This run uses the IHP SG13G2 PDK with a modified .lib file. The gates' delay, capacitance and power values were changed, so the results differ from those of the original IHP SG13G2. The other PDK files (.lef, .gds, wire RC) are unchanged.

**src/rtl/vp_frame_writer.sv**
```systemverilog
// vp_frame_writer: turns a ready/valid pixel stream into raster writes for a
// double-buffered frame memory, flipping banks on every completed frame.
//   i_clk, i_rstn      clock, synchronous active-low reset
//   i_enable           allows capture to start/continue (a started frame always finishes)
//   i_sof              start-of-frame resync; aborts a partial frame
//   i_data_valid/i_data, o_data_ready   upstream pixel handshake
//   i_wr_stall         memory cannot accept a write this cycle
//   o_wr_en/o_wr_addr/o_wr_data         memory write port, one cycle after transfer
//   o_disp_bank        bank holding the last completed frame
//   o_frame_done/o_frame_err            one-cycle completion / abort pulses
//   o_frame_cnt        completed-frame count (wraps)
module vp_frame_writer #(
    parameter int DW   = 8,
    parameter int COLS = 640,
    parameter int ROWS = 480,
    parameter int AW   = 20
) (
    input  logic          i_clk,
    input  logic          i_rstn,
    input  logic          i_enable,
    input  logic          i_sof,
    input  logic          i_data_valid,
    output logic          o_data_ready,
    input  logic [DW-1:0] i_data,
    input  logic          i_wr_stall,
    output logic          o_wr_en,
    output logic [AW-1:0] o_wr_addr,
    output logic [DW-1:0] o_wr_data,
    output logic          o_disp_bank,
    output logic          o_frame_done,
    output logic          o_frame_err,
    output logic [15:0]   o_frame_cnt
);
    typedef enum logic {IDLE, RUN} state_t;
    localparam int CW    = $clog2(COLS > 1 ? COLS : 2);
    localparam int RW    = $clog2(ROWS > 1 ? ROWS : 2);
    localparam int FRAME = COLS * ROWS;
    state_t        state, state_nx;
    logic [CW-1:0] col, col_nx;
    logic [RW-1:0] row, row_nx;
    logic          wbank, wbank_nx;
    logic          wr_en_nx, disp_nx, done_nx, err_nx;
    logic [AW-1:0] wr_addr_nx;
    logic [DW-1:0] wr_data_nx;
    logic [15:0]   cnt_nx;
    logic          xfer, sof, last_col, last_row;
    assign o_data_ready = (state == RUN) && !i_wr_stall;
    assign xfer     = i_data_valid && o_data_ready;
    assign sof      = i_sof && (state == RUN);
    assign last_col = col == CW'(COLS - 1);
    assign last_row = row == RW'(ROWS - 1);
    always_comb begin
        state_nx   = state;
        col_nx     = col;
        row_nx     = row;
        wbank_nx   = wbank;
        wr_en_nx   = xfer;
        wr_addr_nx = o_wr_addr;
        wr_data_nx = o_wr_data;
        disp_nx    = o_disp_bank;
        done_nx    = 1'b0;
        err_nx     = 1'b0;
        cnt_nx     = o_frame_cnt;
        if (xfer) begin
            // a resync pixel lands at offset 0 of the bank being written
            wr_addr_nx = (wbank ? AW'(FRAME) : {AW{1'b0}})
                       + (sof ? {AW{1'b0}} : AW'(row) * AW'(COLS) + AW'(col));
            wr_data_nx = i_data;
        end
        if (sof) begin
            err_nx = (col != '0) || (row != '0);
            col_nx = xfer ? CW'(1) : '0;
            row_nx = '0;
        end else if (xfer && last_col) begin
            col_nx = '0;
            if (last_row) begin
                row_nx   = '0;
                done_nx  = 1'b1;
                disp_nx  = wbank;
                wbank_nx = !wbank;
                cnt_nx   = o_frame_cnt + 16'd1;
                if (!i_enable) state_nx = IDLE;
            end else begin
                row_nx = row + RW'(1);
            end
        end else if (xfer) begin
            col_nx = col + CW'(1);
        end
        if (state == IDLE && i_enable) state_nx = RUN;
    end
    always_ff @(posedge i_clk) begin
        if (!i_rstn) begin
            state        <= IDLE;
            col          <= '0;
            row          <= '0;
            wbank        <= 1'b0;
            o_wr_en      <= 1'b0;
            o_wr_addr    <= '0;
            o_wr_data    <= '0;
            o_disp_bank  <= 1'b0;
            o_frame_done <= 1'b0;
            o_frame_err  <= 1'b0;
            o_frame_cnt  <= '0;
        end else begin
            state        <= state_nx;
            col          <= col_nx;
            row          <= row_nx;
            wbank        <= wbank_nx;
            o_wr_en      <= wr_en_nx;
            o_wr_addr    <= wr_addr_nx;
            o_wr_data    <= wr_data_nx;
            o_disp_bank  <= disp_nx;
            o_frame_done <= done_nx;
            o_frame_err  <= err_nx;
            o_frame_cnt  <= cnt_nx;
        end
    end
endmodule

```
**config.mk**
```make
export PLATFORM = ihp-sg13g2
export DESIGN_NAME = vp_frame_writer
export DESIGN_NICKNAME = d
export VERILOG_FILES = /design/src/rtl/vp_frame_writer.sv
export SDC_FILE = /design/constraint.sdc
export NUM_CORES = 1
export LEC_CHECK = 0
export ABC_AREA = 1
export BUFFER_PORTS_ARGS = -buffer_cell sg13g2_buf_2
export CAP_MARGIN = 5
export CORE_AREA = 20 20 140 143
export DETAILED_ROUTE_END_ITERATION = 16
export DIE_AREA = 0 0 160 163
export GPL_TIMING_DRIVEN = 0
export LIB_FILES = /design/modified/sg13g2_stdcell_typ_1p20V_25C.lib
export PLACE_DENSITY = 0.78
export SKIP_CTS_REPAIR_TIMING = 1
export SLEW_MARGIN = 0
export SYNTH_ARGS = -nofsm -noshare
export SYNTH_HDL_FRONTEND = slang
export SYNTH_SLANG_ARGS = --single-unit
```
**constraint.sdc**
```tcl
create_clock -name i_clk -period 2.3 [get_ports i_clk]
set_input_delay 0.69 -clock i_clk [delete_from_list [all_inputs] [get_ports i_clk]]
set_output_delay 0.69 -clock i_clk [all_outputs]
set_load 0.03 [all_outputs]
```
**ihp-sg13g2_excerpts/config.mk**
```make
# Some lines of ihp-sg13g2/config.mk
# A value set with ?= is a default, which the design's own settings replace.
export DONT_USE_CELLS += \
sg13g2_lgcp_1 \
sg13g2_sighold \
sg13g2_slgcp_1 \
sg13g2_dfrbp_2
export IO_PLACER_V ?= Metal2
export IO_PLACER_H ?= Metal3
export CORE_MARGIN ?= 17.5
export PLACE_DENSITY ?= 0.65
export MIN_ROUTING_LAYER    ?= Metal2
export MAX_ROUTING_LAYER    ?= Metal5
```
**ihp-sg13g2_excerpts/tech.lef**
```lef
# Some lines of ihp-sg13g2/lef/sg13g2_tech.lef
LAYER Metal2
  TYPE ROUTING ;
  DIRECTION VERTICAL ;
  PITCH 0.48 ;
  WIDTH 0.20 ;
END Metal2
LAYER Metal3
  TYPE ROUTING ;
  DIRECTION HORIZONTAL ;
  PITCH 0.42 ;
  WIDTH 0.20 ;
END Metal3
LAYER Metal4
  TYPE ROUTING ;
  DIRECTION VERTICAL ;
  PITCH 0.48 ;
  WIDTH 0.20 ;
END Metal4
LAYER Metal5
  TYPE ROUTING ;
  DIRECTION HORIZONTAL ;
  PITCH 0.42 ;
  WIDTH 0.20 ;
END Metal5
# Some lines of ihp-sg13g2/lef/sg13g2_stdcell.lef
SITE CoreSite
  CLASS CORE ;
  SIZE 0.48 BY 3.78 ;
END CoreSite
```
**ihp-sg13g2_excerpts/setRC.tcl**
```tcl
# Some lines of ihp-sg13g2/setRC.tcl
# Resistance in kohm and capacitance in pF, per um of wire. Final timing uses extracted values instead.
set_layer_rc -layer Metal2 -resistance 2.53519E-03 -capacitance 1.69121E-04
set_layer_rc -layer Metal3 -resistance 1.54329E-03 -capacitance 1.82832E-04
set_layer_rc -layer Metal4 -resistance 6.31424E-04 -capacitance 1.66454E-04
set_layer_rc -layer Metal5 -resistance 6.84051E-04 -capacitance 8.57431E-05
set_wire_rc -signal -resistance 2.07259E-03 -capacitance 1.73072E-04
set_wire_rc -clock -resistance 2.48603E-03 -capacitance 1.44812E-04
```
**ihp-sg13g2_excerpts/modified/cells.lib**
```liberty
/* Modified .lib (not the original IHP SG13G2 values) */
/* An excerpt, not the whole library; the values are the modified ones that the flow read. It holds,
   for a selection of cell families, the type with the most instances after synthesis of the first
   run. Some cells of the worst setup path after synthesis of the first run are included. Delay
   tables are given for some arcs of that path, cut to the rows and columns near its slews and
   loads. Where several tables fit an arc's edges, the slowest sets its delay; tables that set no
   delay on this path are left out. Further tables are examples, with their first few index points
   only. Other cells, attributes and tables are omitted. */
/* /design/modified/sg13g2_stdcell_typ_1p20V_25C.lib (modified) */
library (sg13g2_stdcell_typ_1p20V_25C) {
  delay_model : table_lookup;
  capacitive_load_unit (1,pf);
  leakage_power_unit : "1pW";
  time_unit : "1ns";
  voltage_unit : "1V";
  input_threshold_pct_fall : 50;
  input_threshold_pct_rise : 50;
  nom_voltage : 1.2;
  output_threshold_pct_fall : 50;
  output_threshold_pct_rise : 50;
  slew_lower_threshold_pct_fall : 20;
  slew_lower_threshold_pct_rise : 20;
  slew_upper_threshold_pct_fall : 80;
  slew_upper_threshold_pct_rise : 80;
  power_lut_template (POWER_7x7ds1) {
    variable_1 : input_transition_time;
    variable_2 : total_output_net_capacitance;
  }
  lu_table_template (TIMING_DELAY_7x7ds1) {
    variable_1 : input_net_transition;
    variable_2 : total_output_net_capacitance;
  }
  power_lut_template (passive_POWER_7x1ds1) {
    variable_1 : input_transition_time;
  }
  cell (sg13g2_a21oi_1) {
    area : 9.072;
    cell_leakage_power : 91.5816;
    pin (Y) {
      direction : "output";
      function : "!((A1*A2)+B1)";
      max_capacitance : 0.3;
      timing () {
        related_pin : "A1";
        timing_sense : negative_unate;
        timing_type : combinational;
        cell_rise (TIMING_DELAY_7x7ds1) {
          index_1 ("0.0186, 0.0966");
          index_2 ("0.001, 0.0234, 0.039");
          values ( \
            "0.0483175, 0.184064, 0.276798", \
            "0.0748272, 0.217497, 0.310668" \
          );
        }
      }
    }
    pin (A1) {
      direction : "input";
      capacitance : 0.00295364;
    }
    pin (A2) {
      direction : "input";
      capacitance : 0.0029885;
    }
    pin (B1) {
      direction : "input";
      capacitance : 0.00282072;
    }
  }
  cell (sg13g2_and3_1) {
    area : 12.7008;
    cell_leakage_power : 123.196;
    pin (X) {
      direction : "output";
      function : "(A*B*C)";
      max_capacitance : 0.3;
      timing () {
        related_pin : "A";
        timing_sense : positive_unate;
        timing_type : combinational;
        cell_rise (TIMING_DELAY_7x7ds1) {
          index_1 ("0.0186, 0.0966, 0.174");
          index_2 ("0.001, 0.0234");
          values ( \
            "0.0602333, 0.11089", \
            "0.081539, 0.132538", \
            "0.0970488, 0.149076" \
          );
        }
      }
    }
    pin (A) {
      direction : "input";
      capacitance : 0.00334715;
    }
    pin (B) {
      direction : "input";
      capacitance : 0.00331902;
    }
    pin (C) {
      direction : "input";
      capacitance : 0.00332967;
    }
  }
  cell (sg13g2_buf_1) {
    area : 7.2576;
    cell_leakage_power : 48.5395;
    pin (X) {
      direction : "output";
      function : "A";
      max_capacitance : 0.3;
      timing () {
        related_pin : "A";
        timing_sense : positive_unate;
        timing_type : combinational;
        cell_rise (TIMING_DELAY_7x7ds1) {
          index_1 ("0.0186, 0.0966, 0.174");
          index_2 ("0.001, 0.0234, 0.039");
          values ( \
            "0.0372757, 0.0864863, 0.119168", \
            "0.0622307, 0.111921, 0.144656", \
            "0.077841, 0.128084, 0.160757" \
          );
        }
      }
    }
    pin (A) {
      direction : "input";
      capacitance : 0.00208232;
    }
  }
  cell (sg13g2_dfrbpq_1) {
    area : 48.9888;
    cell_leakage_power : 423.728;
    pin (Q) {
      direction : "output";
      function : "IQ";
      max_capacitance : 0.3;
      timing () {
        related_pin : "CLK";
        timing_sense : non_unate;
        timing_type : rising_edge;
        cell_rise (TIMING_DELAY_7x7ds1) {
          index_1 ("0.0186, 0.0966");
          index_2 ("0.001, 0.0234, 0.039");
          values ( \
            "0.131302, 0.186107, 0.222492", \
            "0.162862, 0.21815, 0.254633" \
          );
        }
      }
    }
    pin (CLK) {
      direction : "input";
      capacitance : 0.0025758;
      internal_power () {
        rise_power (passive_POWER_7x1ds1) {
          index_1 ("0.0186, 0.0966, 0.174");
          values ( \
            "0.00927931, 0.00895482, 0.008977" \
          );
        }
      }
    }
    pin (D) {
      direction : "input";
      capacitance : 0.00132025;
    }
    pin (RESET_B) {
      direction : "input";
      capacitance : 0.00473059;
    }
    ff (IQ,IQN) {
      clear : "RESET_B'";
      clocked_on : "CLK";
      next_state : "D";
    }
  }
  cell (sg13g2_inv_1) {
    area : 5.4432;
    cell_leakage_power : 36.5419;
    pin (Y) {
      direction : "output";
      function : "!(A)";
      max_capacitance : 0.3;
      internal_power () {
        related_pin : "A";
        rise_power (POWER_7x7ds1) {
          index_1 ("0.0186, 0.0966");
          index_2 ("0.001, 0.0234, 0.039");
          values ( \
            "0.00203462, 0.00261639, 0.00260839", \
            "0.00203401, 0.00229254, 0.00239526" \
          );
        }
      }
    }
    pin (A) {
      direction : "input";
      capacitance : 0.00246601;
    }
  }
  cell (sg13g2_inv_2) {
    area : 7.2576;
    pin (Y) {
      direction : "output";
      function : "!(A)";
      max_capacitance : 0.6;
      timing () {
        related_pin : "A";
        timing_sense : negative_unate;
        timing_type : combinational;
        cell_fall (TIMING_DELAY_7x7ds1) {
          index_1 ("0.0186, 0.0966, 0.174");
          index_2 ("0.001, 0.0468, 0.078");
          values ( \
            "0.0190331, 0.0788336, 0.116772", \
            "0.0376399, 0.128974, 0.170544", \
            "0.0472584, 0.166309, 0.215173" \
          );
        }
      }
    }
    pin (A) {
      direction : "input";
      capacitance : 0.0048804;
    }
  }
  cell (sg13g2_nand2_1) {
    area : 7.2576;
    cell_leakage_power : 38.1854;
    pin (Y) {
      direction : "output";
      function : "!(A*B)";
      max_capacitance : 0.3;
      internal_power () {
        related_pin : "B";
        rise_power (POWER_7x7ds1) {
          index_1 ("0.0186, 0.0966, 0.174");
          index_2 ("0.001, 0.0234, 0.039");
          values ( \
            "0.00193733, 0.00208386, 0.00205935", \
            "0.00178582, 0.00194866, 0.00195382", \
            "0.00190137, 0.00188742, 0.00192427" \
          );
        }
      }
    }
    pin (A) {
      direction : "input";
      capacitance : 0.00366513;
    }
    pin (B) {
      direction : "input";
      capacitance : 0.00378221;
    }
  }
  cell (sg13g2_nand2_2) {
    area : 10.8864;
    pin (Y) {
      direction : "output";
      function : "!(A*B)";
      max_capacitance : 0.6;
      timing () {
        related_pin : "B";
        timing_sense : negative_unate;
        timing_type : combinational;
        cell_fall (TIMING_DELAY_7x7ds1) {
          index_1 ("0.0966, 0.174");
          index_2 ("0.001, 0.0468, 0.078");
          values ( \
            "0.0384282, 0.114003, 0.159032", \
            "0.0473866, 0.135141, 0.182211" \
          );
        }
      }
    }
    pin (A) {
      direction : "input";
      capacitance : 0.00710136;
    }
    pin (B) {
      direction : "input";
      capacitance : 0.00725568;
    }
  }
  cell (sg13g2_nand3_1) {
    area : 9.072;
    pin (Y) {
      direction : "output";
      function : "!(A*B*C)";
      max_capacitance : 0.3;
      timing () {
        related_pin : "A";
        timing_sense : negative_unate;
        timing_type : combinational;
        cell_fall (TIMING_DELAY_7x7ds1) {
          index_1 ("0.0186, 0.0966");
          index_2 ("0.001, 0.0234");
          values ( \
            "0.0294328, 0.120763", \
            "0.0465118, 0.145444" \
          );
        }
      }
    }
    pin (A) {
      direction : "input";
      capacitance : 0.00365731;
    }
    pin (B) {
      direction : "input";
      capacitance : 0.00382205;
    }
    pin (C) {
      direction : "input";
      capacitance : 0.00378355;
    }
  }
  cell (sg13g2_nor2_1) {
    area : 7.2576;
    cell_leakage_power : 68.8265;
    pin (Y) {
      direction : "output";
      function : "!(A+B)";
      max_capacitance : 0.3;
    }
    pin (A) {
      direction : "input";
      capacitance : 0.00294946;
    }
    pin (B) {
      direction : "input";
      capacitance : 0.00283149;
    }
  }
  cell (sg13g2_nor4_2) {
    area : 21.7728;
    pin (Y) {
      direction : "output";
      function : "!(A+B+C+D)";
      max_capacitance : 0.6;
      timing () {
        related_pin : "D";
        timing_sense : negative_unate;
        timing_type : combinational;
        cell_rise (TIMING_DELAY_7x7ds1) {
          index_1 ("0.0186, 0.0966");
          index_2 ("0.001, 0.0468");
          values ( \
            "0.052926, 0.288927", \
            "0.0735566, 0.310701" \
          );
        }
      }
    }
    pin (A) {
      direction : "input";
      capacitance : 0.00558611;
    }
    pin (B) {
      direction : "input";
      capacitance : 0.00554565;
    }
    pin (C) {
      direction : "input";
      capacitance : 0.0055019;
    }
    pin (D) {
      direction : "input";
      capacitance : 0.00536795;
    }
  }
  cell (sg13g2_o21ai_1) {
    area : 9.072;
    cell_leakage_power : 83.5824;
    pin (Y) {
      direction : "output";
      function : "!((A1+A2)*B1)";
      max_capacitance : 0.3;
      timing () {
        related_pin : "A1";
        timing_sense : negative_unate;
        timing_type : combinational;
        cell_rise (TIMING_DELAY_7x7ds1) {
          index_1 ("0.0186, 0.0966, 0.174");
          index_2 ("0.001, 0.0234, 0.039");
          values ( \
            "0.070852, 0.237045, 0.350843", \
            "0.101069, 0.271394, 0.385492", \
            "0.120717, 0.300791, 0.415307" \
          );
        }
      }
    }
    pin (A1) {
      direction : "input";
      capacitance : 0.00313554;
    }
    pin (A2) {
      direction : "input";
      capacitance : 0.00310676;
    }
    pin (B1) {
      direction : "input";
      capacitance : 0.00298496;
    }
  }
  cell (sg13g2_tiehi) {
    area : 7.2576;
    cell_leakage_power : 54.5821;
    pin (L_HI) {
      direction : "output";
      function : "1";
    }
  }
  cell (sg13g2_xnor2_1) {
    area : 14.5152;
    cell_leakage_power : 97.3835;
    pin (Y) {
      direction : "output";
      function : "!(A^B)";
      max_capacitance : 0.3;
      timing () {
        related_pin : "B";
        timing_sense : positive_unate;
        timing_type : combinational;
        when : "A";
        cell_fall (TIMING_DELAY_7x7ds1) {
          index_1 ("0.0186, 0.0966");
          index_2 ("0.001, 0.0234");
          values ( \
            "0.0489191, 0.110969", \
            "0.0706914, 0.134382" \
          );
        }
      }
    }
    pin (A) {
      direction : "input";
      capacitance : 0.00730833;
    }
    pin (B) {
      direction : "input";
      capacitance : 0.0066148;
    }
  }
}
```
The following results are with the modified .lib, not the original.
After elaboration in Yosys (flattened, before gate mapping). Cells that the tools add are included.

Equal/unequal tests: 4. Reduce and logical (&&, ||, !) cells: 18. Add/subtract/negate cells: 5. Bitwise gates (word level): 4. Multipliers: 1. Multiplexer cells: 13.

Operator list (number): two-way mux 10 bit (3); adder 19 x 10 -> 20 bit (1); adder 19 x 20 -> 20 bit (1); two-way mux 20 bit (1); two-way mux 19 bit (1); adder 16 x 1 -> 16 bit, second input constant (1); multiplier 9 x 3 -> 12 bit, second input constant (1); adder 10 x 1 -> 10 bit, second input constant (1); == test 10 bit, second input constant (1); nonzero test 10 bit (1); adder 9 x 1 -> 9 bit, second input constant (1); == test 9 bit, second input constant (1); two-way mux 9 bit (1); nonzero test 9 bit (1); two-way mux 1 bit (7); logical AND 1 bit (5); != test 2 x 1 -> 1 bit, second input constant (2); inverter 1 bit (4); AND reduction 4 bit (1); nonzero test 2 bit (2); AND reduction 3 bit (1); nonzero test 3 bit (1); OR reduction 3 bit (1); logical NOT 1 bit (2); 3 further kinds (3).

Output and inout port bits: 49. Flip-flop bits (word level): 69. Input port bits: 14.

Logic depth before layout (Yosys ltp). Gate-level depths: netlist of the first run.

Depth after elaboration: 7. Depth in mapped cells: 25. Gate-level depth less buffers: 25.

Least setup slack after synthesis of the first run. Ideal clock, no wire load.

Kind: in2reg. Start: input port i_wr_stall. End: register o_frame_cnt[12]. Data required time: 2.204 ns. Setup time: 0.096 ns. Slack: 0.420 ns. Cell stages on the path: 17. Arrival time: 1.783 ns. Cells stage by stage: nor2_2 > nand2_2 > nor4_2 > nand2_2 > nor3_2 > nand2b_2 > nor2_2 > nand2_2 > nor2_2 > nand2_2 > nor2_2 > nand2_2 > nor2_2 > nand3_1 > xnor2_1 > nand2_1 > inv_2.

Word-level cells in the longest chain between the ends: 5.

RTL lines: start: declaration (line 25) `input logic i_wr_stall,`; logical NOT 1 bit (line 47) `assign o_data_ready = (state == RUN) && !i_wr_stall;`; logical AND 1 bit (line 47); logical AND 1 bit (line 48) `assign xfer = i_data_valid && o_data_ready;`; logical AND 1 bit (line 74) `end else if (xfer && last_col) begin`; AND reduction 3 bit (no line); end signal: assignment (line 115) `o_frame_cnt <= cnt_nx;`; end: declaration (line 32) `output logic [15:0] o_frame_cnt`.

No other way between the ends. A chain may end at the register's enable or synchronous reset.

Final worst setup path of the first run. Same ends and word-level chain as after synthesis.

Use of the excerpt's cells after synthesis of the first run.
Cells by type: nand2_1 (number 102, area 740.3 µm²); inv_1 (number 83, area 451.8 µm²); dfrbpq_1 (number 69, area 3380.2 µm²); nand3_1 (number 49, area 444.5 µm²); nor2_1 (number 38, area 275.8 µm²); o21ai_1 (number 33, area 299.4 µm²); xnor2_1 (number 15, area 217.7 µm²); a21oi_1 (number 14, area 127.0 µm²); nand2_2 (number 12, area 130.6 µm²); buf_1 (number 10, area 72.6 µm²); inv_2 (number 6, area 43.5 µm²); and3_1 (number 3, area 38.1 µm²); nor4_2 (number 1, area 21.8 µm²); tiehi (number 1, area 7.3 µm²); other types (20) (number 93, area 1090.3 µm²); total (number 529, area 7340.9 µm²).

Worst setup path after synthesis of the first run, arc by arc. Ideal clock, no wire load.

Kind: in2reg. Input arrival: 0.6900 ns.

Arc by arc: nor2_2 (pins A -> Y, edges fall -> rise, input transition 0.0000 ns, fanout 2, load capacitance 0.0372 pF, cell delay 0.1181 ns, output arrival 0.8081 ns); nand2_2 (pins A -> Y, edges rise -> fall, input transition 0.1436 ns, fanout 4, load capacitance 0.0124 pF, cell delay 0.0601 ns, output arrival 0.8682 ns); nor4_2 (pins D -> Y, edges fall -> rise, input transition 0.0462 ns, fanout 1, load capacitance 0.0076 pF, cell delay 0.0941 ns, output arrival 0.9623 ns); nand2_2 (pins B -> Y, edges rise -> fall, input transition 0.1077 ns, fanout 7, load capacitance 0.0271 pF, cell delay 0.0838 ns, output arrival 1.0461 ns); nor3_2 (pins C -> Y, edges fall -> rise, input transition 0.0652 ns, fanout 5, load capacitance 0.0201 pF, cell delay 0.1258 ns, output arrival 1.1719 ns); nand2b_2 (pins B -> Y, edges rise -> fall, input transition 0.1394 ns, fanout 3, load capacitance 0.0125 pF, cell delay 0.0597 ns, output arrival 1.2316 ns); nor2_2 (pins B -> Y, edges fall -> rise, input transition 0.0462 ns, fanout 2, load capacitance 0.0097 pF, cell delay 0.0568 ns, output arrival 1.2884 ns); nand2_2 (pins A -> Y, edges rise -> fall, input transition 0.0528 ns, fanout 3, load capacitance 0.0125 pF, cell delay 0.0433 ns, output arrival 1.3316 ns); nor2_2 (pins B -> Y, edges fall -> rise, input transition 0.0427 ns, fanout 2, load capacitance 0.0097 pF, cell delay 0.0558 ns, output arrival 1.3874 ns); nand2_2 (pins A -> Y, edges rise -> fall, input transition 0.0523 ns, fanout 3, load capacitance 0.0125 pF, cell delay 0.0432 ns, output arrival 1.4306 ns); nor2_2 (pins B -> Y, edges fall -> rise, input transition 0.0415 ns, fanout 2, load capacitance 0.0097 pF, cell delay 0.0554 ns, output arrival 1.4860 ns); nand2_2 (pins A -> Y, edges rise -> fall, input transition 0.0522 ns, fanout 3, load capacitance 0.0125 pF, cell delay 0.0431 ns, output arrival 1.5291 ns); nor2_2 (pins B -> Y, edges fall -> rise, input transition 0.0427 ns, fanout 3, load capacitance 0.0099 pF, cell delay 0.0563 ns, output arrival 1.5854 ns); nand3_1 (pins A -> Y, edges rise -> fall, input transition 0.0532 ns, fanout 2, load capacitance 0.0103 pF, cell delay 0.0762 ns, output arrival 1.6616 ns); xnor2_1 (pins B -> Y, edges fall -> fall, input transition 0.0811 ns, fanout 1, load capacitance 0.0036 pF, cell delay 0.0738 ns, output arrival 1.7354 ns); nand2_1 (pins A -> Y, edges fall -> rise, input transition 0.0362 ns, fanout 1, load capacitance 0.0050 pF, cell delay 0.0266 ns, output arrival 1.7620 ns); inv_2 (pins A -> Y, edges rise -> fall, input transition 0.0263 ns, fanout 1, load capacitance 0.0013 pF, cell delay 0.0213 ns, output arrival 1.7833 ns).

Arrival time: 1.7833 ns. Data required time: 2.2038 ns. Slack: 0.4205 ns.

The following results are with the modified .lib, not the original.
==> results of run 1 <==
==> power groups by stage <==
stage | combinational, mW | sequential (mW) | clock, mW
global placement | 0.0866 | 1.39 | 0
floorplan | 0.0457 | 1.40 | 0
global route | 0.107 | 1.38 | 1.02
finish | 0.0957 | 1.38 | 0.944
CTS | 0.0946 | 1.38 | 0.962
detailed placement | 0.0942 | 1.39 | 0
==> how the worst min path moves through the flow <==
stage,from,endpoint,cells after the start
6_report,o_wr_data[2]$_SDFFE_PN0P_,o_wr_data[2]$_SDFFE_PN0P_,2
5_1_grt,o_wr_addr[13]$_SDFFE_PN0P_,o_wr_addr[13]$_SDFFE_PN0P_,2
4_1_cts,o_wr_data[4]$_SDFFE_PN0P_,o_wr_data[4]$_SDFFE_PN0P_,2
3_5_place_dp,o_wr_data[4]$_SDFFE_PN0P_,o_wr_data[4]$_SDFFE_PN0P_,2
3_3_place_gp,o_wr_addr[1]$_SDFFE_PN0P_,o_wr_addr[1]$_SDFFE_PN0P_,2
2_1_floorplan,col[2]$_SDFFE_PN0P_,o_wr_addr[2]$_SDFFE_PN0P_,2
==> final cells by class <==
class                   instances  share of cell area
multi-input cells             349               0.359
tie cells                      69              0.0561
plain buffers                  20              0.0266
inverters                      90              0.0567
repair buffers                 74              0.0725
clock inverters                11             0.00670
flip-flops and latches         69               0.378
clock buffers                  17              0.0439
==> worst max-delay path, cell delays in order <==
cell      delay, ps
buf_2            40
nor2_2           60
nand2_2          60
nor4_2          100
nand2_2         110
nor3_2          180
nand2b_2         70
nor2_2           60
nand2_2          50
nor2_2           60
nand2_2          50
nor2_2           60
nand2_2          50
nor2_2           60
nand3_1          90
xnor2_1          60
nand2_1          40
inv_2            30
==> synthesized netlist by cell type (11+ instances only) <==
library cell,count,area share
inv_1,83,0.062
nor3_1,12,0.015
nand2_1,102,0.10
nor2_2,11,0.016
dfrbpq_1,69,0.46
a21oi_1,14,0.017
nand2b_1,14,0.017
nand2_2,12,0.018
nor2_1,38,0.038
o21ai_1,33,0.041
nand3_1,49,0.061
xnor2_1,15,0.030
==> flip-flops by register name, indices dropped and copies added, names as in the netlist <==
name	flops
o_wr_addr	20
o_frame_cnt	16
col	10
row	9
o_wr_data	8
o_disp_bank	1
o_frame_done	1
o_frame_err	1
o_wr_en	1
state	1
wbank	1
==> through the flow <==
step | power [mW] | utilization
finish | 2.42 | 0.638
global route | 2.51 | 0.638
CTS | 2.44 | 0.638
detailed placement | 1.49 | 0.606
global placement | 1.48 | 0.599
floorplan | 1.45 | -
==> logic make-up after synthesis <==
family	after synthesis	synth area share
other	1	0.000989
buffers and inverters	110	0.101
AO/OA/AOI/OAI	57	0.0749
flip-flops	69	0.460
XOR/XNOR	25	0.0494
AND/OR/NAND/NOR	267	0.313
==> layer usage <==
layer / global-route usage / share of wire / vias up
Metal2: 0.212 / 0.56 / 1577
Metal4: 0.00282 / 0.043 / 0
Metal5: 0 / 0 / -
Metal3: 0.108 / 0.40 / 106
Metal1: - / - / 1976
==> key figures, run 1 <==
Outcome
  • Status: finished with violations
  • Failing checks: max-fanout violations

Power
  • Sw power: 0.399 mW
  • Clock share of power: 0.389
  • Cell-internal power: 2.03 mW
  • Maximum VDD drop: 7.14 mV
  • Logic pwr share: 0.039
  • Pwr Density: 271 nW/um2
  • Sw Ratio: 0.164
  • Pleak: 298 nW
  • Flop pwr share: 0.571

STA
  • Final Hold Viols: 0
  • Hold slack final: 251 ps
  • Setup TNS: 0 ps
  • Slew margin rel.: 0.908
  • Worst Max-Slew Pin Slew: 230 ps
  • Setup Skew: 6.18 ps
  • Setup Viol. Count Final: 0
  • Max Slew Vio Count: 0
  • Max-fanout violation count: 1
  • FMAX: 552 MHz
  • Tcrit/Tclk final: 0.788
  • RSZ-0062 raised after global routing: false
  • Fin crit period: 1810 ps
  • Final worst slack: 489 ps

Routing
  • Drt wl/cell: 20.5 um
  • Post-route ant nets: 0
  • DRT Metal2 WL: 8030 um
  • Vias post-DR: 3,659
  • WL Metal4: 622 um
  • First-pass DRT Iterations: 4
  • Final WL: 14,400 um
  • Metal3 WL: 5700 um
  • Initial DRC count: 258
  • DRC: 0
  • Drt via density: 5.23

Synth
  • Synthesized area per cell: 13.9 um2
  • Ys flop type: dfrbpq_1
  • Netlist Area Pre-Place: 7340 um2
  • Post-Synthesis Cells: 529
  • Synth Register Bits: 69
  • Yosys cell types: 34
  • Post-synthesis sequential area ratio: 0.460
  • YS warnings: 1

Die
  • Die X: 160 um
  • Die area: 26,100 um2
  • Die H: 163 um
  • Core ar.: 14,000 um2
  • Cell Rows: 31
  • Starting Density: 0.524
  • Tap Count: 0
  • Top Ports: 63

Place
  • Post-DP HPWL: 11,600 um
  • Port bufs: 61
  • Global placer's final weighted congestion: 0.502
  • Placed Instances: 671
  • Post-DP Area: 8480 um2
  • Post-Place Setup Slack: 242 ps

GRT
  • Vias in the first global route: 3,631
  • Pin count of the biggest net entering global routing: 17
  • GR Overflow Total: 0
  • Initial antenna violation count: 0
  • First-pass GRT wire length: 22,900 um
  • Tot GR Track Use: 0.0773

Setup path
  • CP max FO: 7
  • WP data arrival: 1950 ps
  • Critical Path Source: i_wr_stall
  • Register-to-register path setup slack: 630 ps
  • Critical path capture point type: register
  • R2R Path Start: row[1]$_SDFFE_PP0P_
  • Startpoint Class: primary input
  • Reg-to-reg endpoint: o_frame_cnt[12]$_SDFFE_PN0P_
  • Critical Path RT: 2440 ps
  • CP Class: in -> reg
  • CP Capture Point: o_frame_cnt[12]$_SDFFE_PN0P_
  • Cells on worst reg2reg path: 20

CTS
  • Worst-path clk slew: 20 ps
  • Clock buffer depth: 2
  • Root Driver: buf_4
  • TritonCTS buffer count: 17
  • CTS tree: built
  • H-tree depth: 4
  • Clock Latency Late Sink: 240 ps
  • Clock sink total: 69

Final layout
  • Commonest non-fill, non-tap cell in the layout: nand2_1
  • Area of the multi-input gates: 3210 um2
  • Commonest cells after routing, fill and taps aside: nand2_1 (102), inv_1 (94), dfrbpq_1 (69), tiehi (69), buf_2 (64)
  • # diodes: 0
  • Area growth, synth to finish: 21.7%
  • Register area: 3380 um2
  • Cell Count, Final, Fillers Out: 699
  • Share of cells above drive strength 1: 0.176
  • Fillers: 765
  • Layout Nets: 704
  • Final instance area: 8930 um2

Worst hold path
  • Hold WC Path Type: reg -> reg

Run
  • Max-cap violations: 0
No activity file was read; power rests on OpenSTA's default activity.
==> run 2, diff against run 1 <==
--- a/config.mk
+++ b/config.mk
@@ -5,15 +5,15 @@
 export SDC_FILE = /design/constraint.sdc
 export NUM_CORES = 1
 export LEC_CHECK = 0
-export ABC_AREA = 1
+export ABC_AREA = 0
 export BUFFER_PORTS_ARGS = -buffer_cell sg13g2_buf_2
 export CAP_MARGIN = 5
-export CORE_AREA = 20 20 140 143
+export CORE_AREA = 20 20 147 150
 export DETAILED_ROUTE_END_ITERATION = 16
-export DIE_AREA = 0 0 160 163
+export DIE_AREA = 0 0 167 170
 export GPL_TIMING_DRIVEN = 0
 export LIB_FILES = /design/modified/sg13g2_stdcell_typ_1p20V_25C.lib
-export PLACE_DENSITY = 0.78
+export PLACE_DENSITY = 0.79
 export SKIP_CTS_REPAIR_TIMING = 1
 export SLEW_MARGIN = 0
 export SYNTH_ARGS = -nofsm -noshare
==> constraint.sdc (replaced) <==
create_clock -name i_clk -period 1.6 [get_ports i_clk]
set_input_delay 0.48 -clock i_clk [delete_from_list [all_inputs] [get_ports i_clk]]
set_output_delay 0.48 -clock i_clk [all_outputs]
set_load 0.03 [all_outputs]
The following results are with the modified .lib, not the original.
==> run 2 against run 1 <==
Compared with the run above:
- the flow finishes with violations (max-fanout violations, negative setup slack)
- sequential power is 44% higher
- count of clock-buffer cells in the layout stayed put
- clock skew is 1.8 ps higher
- via count is 29% higher
- combinational power is 38% higher
- worst hold slack worse by 9.4 ps
- first-iteration DRC count is 17% higher
- sequential share of layout area is 6.1 points lower
- cell count is 14% higher
- synthesized area is 11% higher
- clock power is 47% higher
- utilization is 3.8 points higher
==> key figures, run 2 <==
CTS
  • Worst-path clk slew: 20 ps (about the same)
  • Clock Latency Late Sink: 230 ps (was 240 ps)
  • Clock buffer depth: 2 (unchanged)
  • TritonCTS buffer count: 17 (unchanged)
  • H-tree depth: 4 (unchanged)
  • CTS tree: built (unchanged)
  • Root Driver: buf_4 (unchanged)
  • Clock sink total: 69 (unchanged)

Power
  • Pwr Density: 328 nW/um2 (was 271 nW/um2)
  • Sw power: 0.597 mW (was 0.399 mW)
  • Maximum VDD drop: 9.44 mV (was 7.14 mV)
  • Sw Ratio: 0.170 (was 0.164)
  • Clock share of power: 0.395 (was 0.389)
  • Design Power: 3.51 mW (was 2.42 mW)
  • Pleak: 315 nW (was 298 nW)
  • Flop pwr share: 0.567 (was 0.571)
  • Cell-internal power: 2.91 mW (was 2.03 mW)
  • Logic pwr share: 0.038 (was 0.039)

STA
  • Worst Max-Slew Pin Slew: 211 ps (was 230 ps)
  • Max-fanout violation count: 1 (unchanged)
  • Tcrit/Tclk final: 1.02
  • FMAX: 615 MHz
  • RSZ-0062 raised after global routing: true (was false)
  • Hold slack final: 242 ps (was 251 ps)
  • Final Hold Viols: 0 (unchanged)
  • Fin crit period: 1630 ps
  • Setup Viol. Count Final: 4 (was 0)
  • Max Slew Vio Count: 0 (unchanged)
  • Final worst slack: -25.8 ps (was 489 ps)
  • Slew margin rel.: 0.916 (was 0.908)
  • Setup Skew: 7.94 ps (was 6.18 ps)

Setup path
  • WP depth: 13 (was 18)
  • WP data arrival: 1750 ps (was 1950 ps)
  • Startpoint Class: register (was primary input)
  • Cell Chain, Critical Path: buf_16, buf_16, o21ai_1, a221oi_1, buf_2, xnor2_1, nor4_2, nand3_1, buf_4, a221oi_1, nand3_1, nor3_1, nor4_2 (was buf_2, nor2_2, nand2_2, nor4_2, nand2_2, nor3_2, nand2b_2, nor2_2, nand2_2, nor2_2, nand2_2, nor2_2, nand2_2, nor2_2, nand3_1, xnor2_1, nand2_1, inv_2)
  • Critical path's top delay family: simple AND/OR/NAND/NOR gates (unchanged)
  • Worst path bufs/invs: 4 (was 2)
  • CP max-delay cell: nor4_2 (was nor3_2)
  • Slowest Stage Delay on Critical Path: 170 ps (was 180 ps)
  • Critical Path RT: 1730 ps (was 2440 ps)
  • Reg-to-reg endpoint: o_wr_addr[18]$_SDFFE_PN0P_ (was o_frame_cnt[12]$_SDFFE_PN0P_)
  • Critical Path Source: row[4]$_SDFFE_PP0P_ (was i_wr_stall)
  • CP Class: reg -> reg (was in -> reg)
  • Cells on worst reg2reg path: 13 (was 20)
  • R2R Path Start: row[4]$_SDFFE_PP0P_ (was row[1]$_SDFFE_PP0P_)
  • Register-to-register path setup slack: -30 ps (was 630 ps)
  • Critical path capture point type: register (unchanged)
  • CP max FO: 8 (was 7)

GRT
  • Vias in the first global route: 4,376 (was 3,631)
  • First-pass GRT wire length: 27,600 um (was 22,900 um)
  • Initial antenna violation count: 0 (unchanged)
  • GR Overflow Total: 0 (unchanged)
  • Tot GR Track Use: 0.0832 (was 0.0773)
  • Pin count of the biggest net entering global routing: 17 (unchanged)

Final layout
  • Area of the multi-input gates: 4250 um2 (was 3210 um2)
  • Max reg flops: 20 (unchanged)
  • Cell Count, Final, Fillers Out: 799 (was 699)
  • Final instance area: 10,700 um2 (was 8930 um2)
  • Regs by FF count: o_wr_addr x20, o_frame_cnt x16, col x10 (unchanged)
  • Share of cells above drive strength 1: 0.191 (was 0.176)
  • Area growth, synth to finish: 30.9% (was 21.7%)
  • Layout Nets: 804 (was 704)
  • Fillers: 808 (was 765)
  • Commonest non-fill, non-tap cell in the layout: buf_1 (was nand2_1)
  • Post-Route Utilization: 0.676 (was 0.638)
  • Register area: 3390 um2 (was 3380 um2)
  • Commonest cells after routing, fill and taps aside: buf_1 (90), buf_2 (75), tiehi (69) (was nand2_1 (102), inv_1 (94), dfrbpq_1 (69), tiehi (69), buf_2 (64))
  • Register with the highest flop count: o_wr_addr (unchanged)
  • # diodes: 0 (unchanged)

Routing
  • Drt wl/cell: 23.1 um (was 20.5 um)
  • Final WL: 18,400 um (was 14,400 um)
  • First-pass DRT Iterations: 4 (unchanged)
  • Initial DRC count: 302 (was 258)
  • Drt via density: 5.92 (was 5.23)
  • Vias post-DR: 4,731 (was 3,659)
  • Post-route ant nets: 0 (unchanged)
  • DRC: 0 (unchanged)

Outcome
  • Failing checks: max-fanout violations, negative setup slack (was max-fanout violations)
  • Status: finished with violations (unchanged)

Die
  • Die X: 167 um (was 160 um)
  • Die H: 170 um (was 163 um)
  • Core ar.: 15,800 um2 (was 14,000 um2)
  • Top Ports: 63 (unchanged)
  • Die area: 28,400 um2 (was 26,100 um2)
  • Starting Density: 0.516 (was 0.524)
  • Cell Rows: 33 (was 31)
  • Tap Count: 0 (unchanged)

Place
  • Port bufs: 62 (was 61)
  • Post-DP HPWL: 13,700 um (was 11,600 um)
  • Post-DP Area: 9470 um2 (was 8480 um2)
  • Global placer's final weighted congestion: 0.512 (was 0.502)
  • Placed Instances: 721 (was 671)

Synth
  • Yosys cell types: 36 (was 34)
  • Synth Register Bits: 69 (unchanged)
  • Post-synthesis sequential area ratio: 0.414 (was 0.460)
  • Post-synth top area share: 0.414 (was 0.460)
  • Post-Synthesis Cells: 557 (was 529)
  • Most common cell in the netlist: dfrbpq_1 (was nand2_1)
  • Netlist Area Pre-Place: 8160 um2 (was 7340 um2)
  • Cell accounting for the most synthesized area: dfrbpq_1 (unchanged)
  • Synthesized area per cell: 14.6 um2 (was 13.9 um2)
  • Synth top cells by count: dfrbpq_1 (69), nor2_1 (68), nand2_1 (57) (was nand2_1 (102), inv_1 (83), dfrbpq_1 (69))
  • Synth area leaders: dfrbpq_1 (41%), nor2_1 (6.0%), xnor2_1 (6.0%) (was dfrbpq_1 (46%), nand2_1 (10%), inv_1 (6.2%))
  • Ys flop type: dfrbpq_1 (unchanged)
  • YS warnings: 1 (unchanged)

Worst hold path
  • Hold WC Path Type: reg -> reg (unchanged)
  • Hold worst-path end: o_wr_addr[4]$_SDFFE_PN0P_ (was o_wr_data[2]$_SDFFE_PN0P_)
  • Hold depth: 2 (unchanged)
  • Hold Crit Start: o_wr_addr[4]$_SDFFE_PN0P_ (was o_wr_data[2]$_SDFFE_PN0P_)

Run
  • Max-cap violations: 0 (unchanged)
## run 2: cell types whose count changed after synthesis, moves of 17 or more
cell	delta
xnor2_1	+19
nor2_1	+30
nand3_1	-28
buf_1	+20
a21oi_1	+36
inv_1	-69
nand2_1	-45
and2_1	+17
## run 2: tightest hold or removal path, stage by stage (launching register included)
cell	delay, ps
dfrbpq_1	140
nand2_1	20
a21oi_1	40
## run 2: worst max-delay path by stage
stage / end / slack [ps]
floorplan: o_frame_cnt[15]$_SDFFE_PN0P_ / -20
global placement: o_frame_cnt[15]$_SDFFE_PN0P_ / -280
detailed placement: o_wr_addr[18]$_SDFFE_PN0P_ / -430
CTS: o_wr_addr[18]$_SDFFE_PN0P_ / -440
global route: o_wr_addr[18]$_SDFFE_PN0P_ / -110
finish: o_wr_addr[18]$_SDFFE_PN0P_ / -30
## run 2: metal layers
layer / wire length (um) / track usage / part of all wire / vias to the layer above
Metal5: 5 / 0 / 0.00027 / -
Metal4: 1180 / 0.00129 / 0.064 / 4
Metal3: 7860 / 0.132 / 0.43 / 225
Metal2: 9400 / 0.210 / 0.51 / 2134
Metal1: - / - / - / 2368
## run 2: cell families after synthesis
kind of cell,count (synthesis),synth area share
AND/OR/NAND/NOR,243,0.258
other,1,0.000890
multiplexers,4,0.00890
flip-flops,69,0.414
XOR/XNOR,49,0.0872
AO/OA/AOI/OAI,125,0.153
buffers and inverters,66,0.0778
## run 2: metrics by stage
stage | worst slack, ps | setup TNS [ps]
after floorplan | -19.1 | -19.1
after global placement | -282 | -1470
after detailed placement | -429 | -3420
after CTS | -438 | -3580
after global routing | -106 | -529
final | -25.8 | -37.3
## run 2: layout make-up
cell class | count | share of cell area
Tie cell | 69 | 0.0469
Clock inverter | 11 | 0.00561
Buffer | 49 | 0.0549
Clock buffer | 17 | 0.0367
Timing Repair Buffer | 146 | 0.131
Inverter | 17 | 0.00951
Multi-Input combinational cell | 421 | 0.398
Sequential cell | 69 | 0.317
## run 2: power groups by stage
stage / clock (mW) / sequential, mW / combinational (mW)
floorplan: 0 / 2.01 / 0.0615
global placement: 0 / 2.00 / 0.116
detailed placement: 0 / 2.00 / 0.128
CTS: 1.42 / 1.99 / 0.129
finish: 1.39 / 1.99 / 0.132
global route: 1.49 / 1.99 / 0.148
==> run 3, diff against run 2 <==
--- a/config.mk
+++ b/config.mk
@@ -6,14 +6,15 @@
 export NUM_CORES = 1
 export LEC_CHECK = 0
 export ABC_AREA = 0
-export BUFFER_PORTS_ARGS = -buffer_cell sg13g2_buf_2
 export CAP_MARGIN = 5
 export CORE_AREA = 20 20 147 150
 export DETAILED_ROUTE_END_ITERATION = 16
 export DIE_AREA = 0 0 167 170
+export DONT_BUFFER_PORTS = 1
 export GPL_TIMING_DRIVEN = 0
 export LIB_FILES = /design/modified/sg13g2_stdcell_typ_1p20V_25C.lib
-export PLACE_DENSITY = 0.79
+export PLACE_DENSITY = 0.75
+export SETUP_SLACK_MARGIN = 0.02
 export SKIP_CTS_REPAIR_TIMING = 1
 export SLEW_MARGIN = 0
 export SYNTH_ARGS = -nofsm -noshare
The following results are with the modified .lib, not the original.
==> run 3 against run 2 <==
Compared with the run above:
- flip-flop and latch count unchanged
- critical path type unchanged
- register-to-register slack worse by 20 ps
- combinational power down 29%
- cell count down 8.5%
- critical path depth up 2
- clock skew down 3.0 ps
- sequential share of layout area up 2.0 points
- non-clock buffer count down 68
- the flow still finishes with violations (max-fanout violations, negative setup slack)
- worst hold slack better by 65 ps
- die area unchanged
- global-route usage down 0.15 points
- setup slack worse by 20 ps
==> key figures, run 3 (synthesis results as in run 2) <==
Outcome
  • Status: finished with violations (unchanged)
  • Failing checks: max-fanout violations, negative setup slack (unchanged)

CTS
  • Worst-path clk slew: 30 ps (was 20 ps)
  • Clock sink total: 69 (unchanged)
  • TritonCTS buffer count: 17 (unchanged)
  • Root Driver: buf_4 (unchanged)
  • CTS tree: built (unchanged)
  • H-tree depth: 4 (unchanged)
  • Clock buffer depth: 2 (unchanged)
  • Clock Latency Late Sink: 230 ps (about the same)

Setup path
  • CP max FO: 8 (unchanged)
  • WP data arrival: 1760 ps (was 1750 ps)
  • CP Class: reg -> reg (unchanged)
  • Reg-to-reg endpoint: o_wr_addr[18]$_SDFFE_PN0P_ (unchanged)
  • Cells on worst reg2reg path: 15 (was 13)
  • Slowest Stage Delay on Critical Path: 160 ps (was 170 ps)
  • Critical Path RT: 1720 ps (was 1730 ps)
  • Cell Chain, Critical Path: buf_8, buf_16, a22oi_1, a221oi_1, buf_2, buf_8, o21ai_1, buf_2, nor4_2, nand3_1, buf_4, or2_1, o21ai_1, mux2_1, nor4_2 (was buf_16, buf_16, o21ai_1, a221oi_1, buf_2, xnor2_1, nor4_2, nand3_1, buf_4, a221oi_1, nand3_1, nor3_1, nor4_2)
  • CP max-delay cell: dfrbpq_2 (was nor4_2)
  • Register-to-register path setup slack: -50 ps (was -30 ps)
  • Critical path capture point type: register (unchanged)
  • Startpoint Class: register (unchanged)
  • Critical Path Source: row[0]$_SDFFE_PP0P_ (was row[4]$_SDFFE_PP0P_)
  • R2R Path Start: row[0]$_SDFFE_PP0P_ (was row[4]$_SDFFE_PP0P_)

Place
  • Global placer's final weighted congestion: 0.505 (was 0.512)
  • Post-DP HPWL: 13,900 um (was 13,700 um)
  • Post-Place Setup Slack: -398 ps (was -429 ps)
  • Port bufs: 0 (was 62)

Routing
  • Drt via density: 6.03 (was 5.92)
  • Post-route ant nets: 0 (unchanged)
  • Initial DRC count: 312 (was 302)
  • DRC: 0 (unchanged)
  • Final WL: 18,200 um (was 18,400 um)
  • Vias post-DR: 4,410 (was 4,731)
  • First-pass DRT Iterations: 5 (was 4)
  • Drt wl/cell: 24.9 um (was 23.1 um)

Final layout
  • Layout Nets: 736 (was 804)
  • Regs by FF count: o_wr_addr x20, o_frame_cnt x16, col x10 (unchanged)
  • Max reg flops: 20 (unchanged)
  • # diodes: 0 (unchanged)
  • Area growth, synth to finish: 23.0% (was 30.9%)
  • Register with the highest flop count: o_wr_addr (unchanged)
  • Commonest non-fill, non-tap cell in the layout: buf_1 (unchanged)
  • Post-Route Utilization: 0.635 (was 0.676)
  • Share of cells above drive strength 1: 0.124 (was 0.191)
  • Commonest cells after routing, fill and taps aside: buf_1 (83), tiehi (69), dfrbpq_1 (65) (was buf_1 (90), buf_2 (75), tiehi (69))

STA
  • Final worst slack: -45.7 ps (was -25.8 ps)
  • Slew margin rel.: 0.890 (was 0.916)
  • Final Hold Viols: 0 (unchanged)
  • RSZ-0062 raised after global routing: true (unchanged)
  • Fin crit period: 1650 ps (was 1630 ps)
  • FMAX: 608 MHz (was 615 MHz)
  • Setup TNS: -97.7 ps (was -37.3 ps)
  • Max-fanout violation count: 1 (unchanged)
  • Worst Max-Slew Pin Slew: 276 ps (was 211 ps)
  • Tcrit/Tclk final: 1.03 (was 1.02)
  • Setup Viol. Count Final: 4 (unchanged)
  • Max Slew Vio Count: 0 (unchanged)
  • Setup Skew: 4.97 ps (was 7.94 ps)

Power
  • Sw Ratio: 0.166 (was 0.170)
  • Clock share of power: 0.396 (was 0.395)
  • Maximum VDD drop: 7.65 mV (was 9.44 mV)
  • Pleak: 350 nW (was 315 nW)
  • Cell-internal power: 2.89 mW (was 2.91 mW)
  • Sw power: 0.577 mW (was 0.597 mW)
  • Logic pwr share: 0.027 (was 0.038)
  • Flop pwr share: 0.577 (was 0.567)
  • Pwr Density: 346 nW/um2 (was 328 nW/um2)

GRT
  • Tot GR Track Use: 0.0817 (was 0.0832)
  • Pin count of the biggest net entering global routing: 17 (unchanged)
  • GR Overflow Total: 0 (unchanged)
  • First-pass GRT wire length: 26,800 um (was 27,600 um)
  • Vias in the first global route: 4,021 (was 4,376)
  • Initial antenna violation count: 0 (unchanged)

Die
  • Cell Rows: 33 (unchanged)
  • Core ar.: 15,800 um2 (unchanged)
  • Tap Count: 0 (unchanged)
  • Starting Density: 0.516 (unchanged)
  • Top Ports: 63 (unchanged)
  • Die X: 167 um (unchanged)
  • Die area: 28,400 um2 (unchanged)
  • Die H: 170 um (unchanged)

Worst hold path
  • Hold depth: 2 (unchanged)
  • Hold WC Path Type: reg -> reg (unchanged)
  • Hold worst-path end: state$_SDFFE_PN0P_ (was o_wr_addr[4]$_SDFFE_PN0P_)
  • Hold Crit Start: state$_SDFFE_PN0P_ (was o_wr_addr[4]$_SDFFE_PN0P_)

Run
  • Max-cap violations: 0 (unchanged)
-- run 3: routing by layer --
layer / wire length (um) / GRT usage
Metal4: 1270 / 0.00290
Metal2: 9380 / 0.211
Metal3: 7430 / 0.125
Metal5: 78 / 0
-- run 3: power by group through the flow --
stage          clock, mW  sequential, mW  combinational, mW
2_1_floorplan          0            2.01             0.0615
3_3_place_gp           0            2.02             0.0779
3_5_place_dp           0            2.02             0.0896
4_1_cts             1.39            2.00             0.0900
5_1_grt             1.46            2.00              0.107
6_report            1.37            2.00             0.0939
-- run 3: worst max path at each step --
| stage | to | slack (ps) | depth (start not counted) |
|---|---|---|---|
| global route | o_wr_addr[18]$_SDFFE_PN0P_ | -140 | 15 |
| global placement | o_frame_cnt[15]$_SDFFE_PN0P_ | -260 | 10 |
| finish | o_wr_addr[18]$_SDFFE_PN0P_ | -50 | 15 |
| floorplan | o_frame_cnt[15]$_SDFFE_PN0P_ | -20 | 10 |
| CTS | o_frame_cnt[15]$_SDFFE_PN0P_ | -430 | 13 |
| detailed placement | o_frame_cnt[15]$_SDFFE_PN0P_ | -400 | 13 |
-- run 3: final cells by class --
type	instances	area, um2
fill	838	5770
multi-input combinational	421	4230
sequential	69	3390
timing repair buffer	79	842
buffer	48	523
tie	69	501
clock buffer	17	392
inverter	17	102
clock inverter	11	59.9
-- run 3: through the flow --
stage	cells	hold slack, ps	instance area [um2]	power (mW)
2_1_floorplan	625	265	8660	2.07
4_1_cts	687	307	9360	3.49
3_5_place_dp	659	303	8910	2.11
3_3_place_gp	625	294	8660	2.10
5_1_grt	731	323	10000	3.57
6_report	731	307	10000	3.47
-- run 3: worst max-delay path, delay by kind of cell (launching register included) --
| kind | cells | cell delay, ps |
|---|---|---|
| flip-flops | 1 | 160 |
| AO/OA/AOI/OAI | 4 | 400 |
| buffers and inverters | 6 | 390 |
| AND/OR/NAND/NOR | 4 | 420 |
| multiplexers | 1 | 160 |
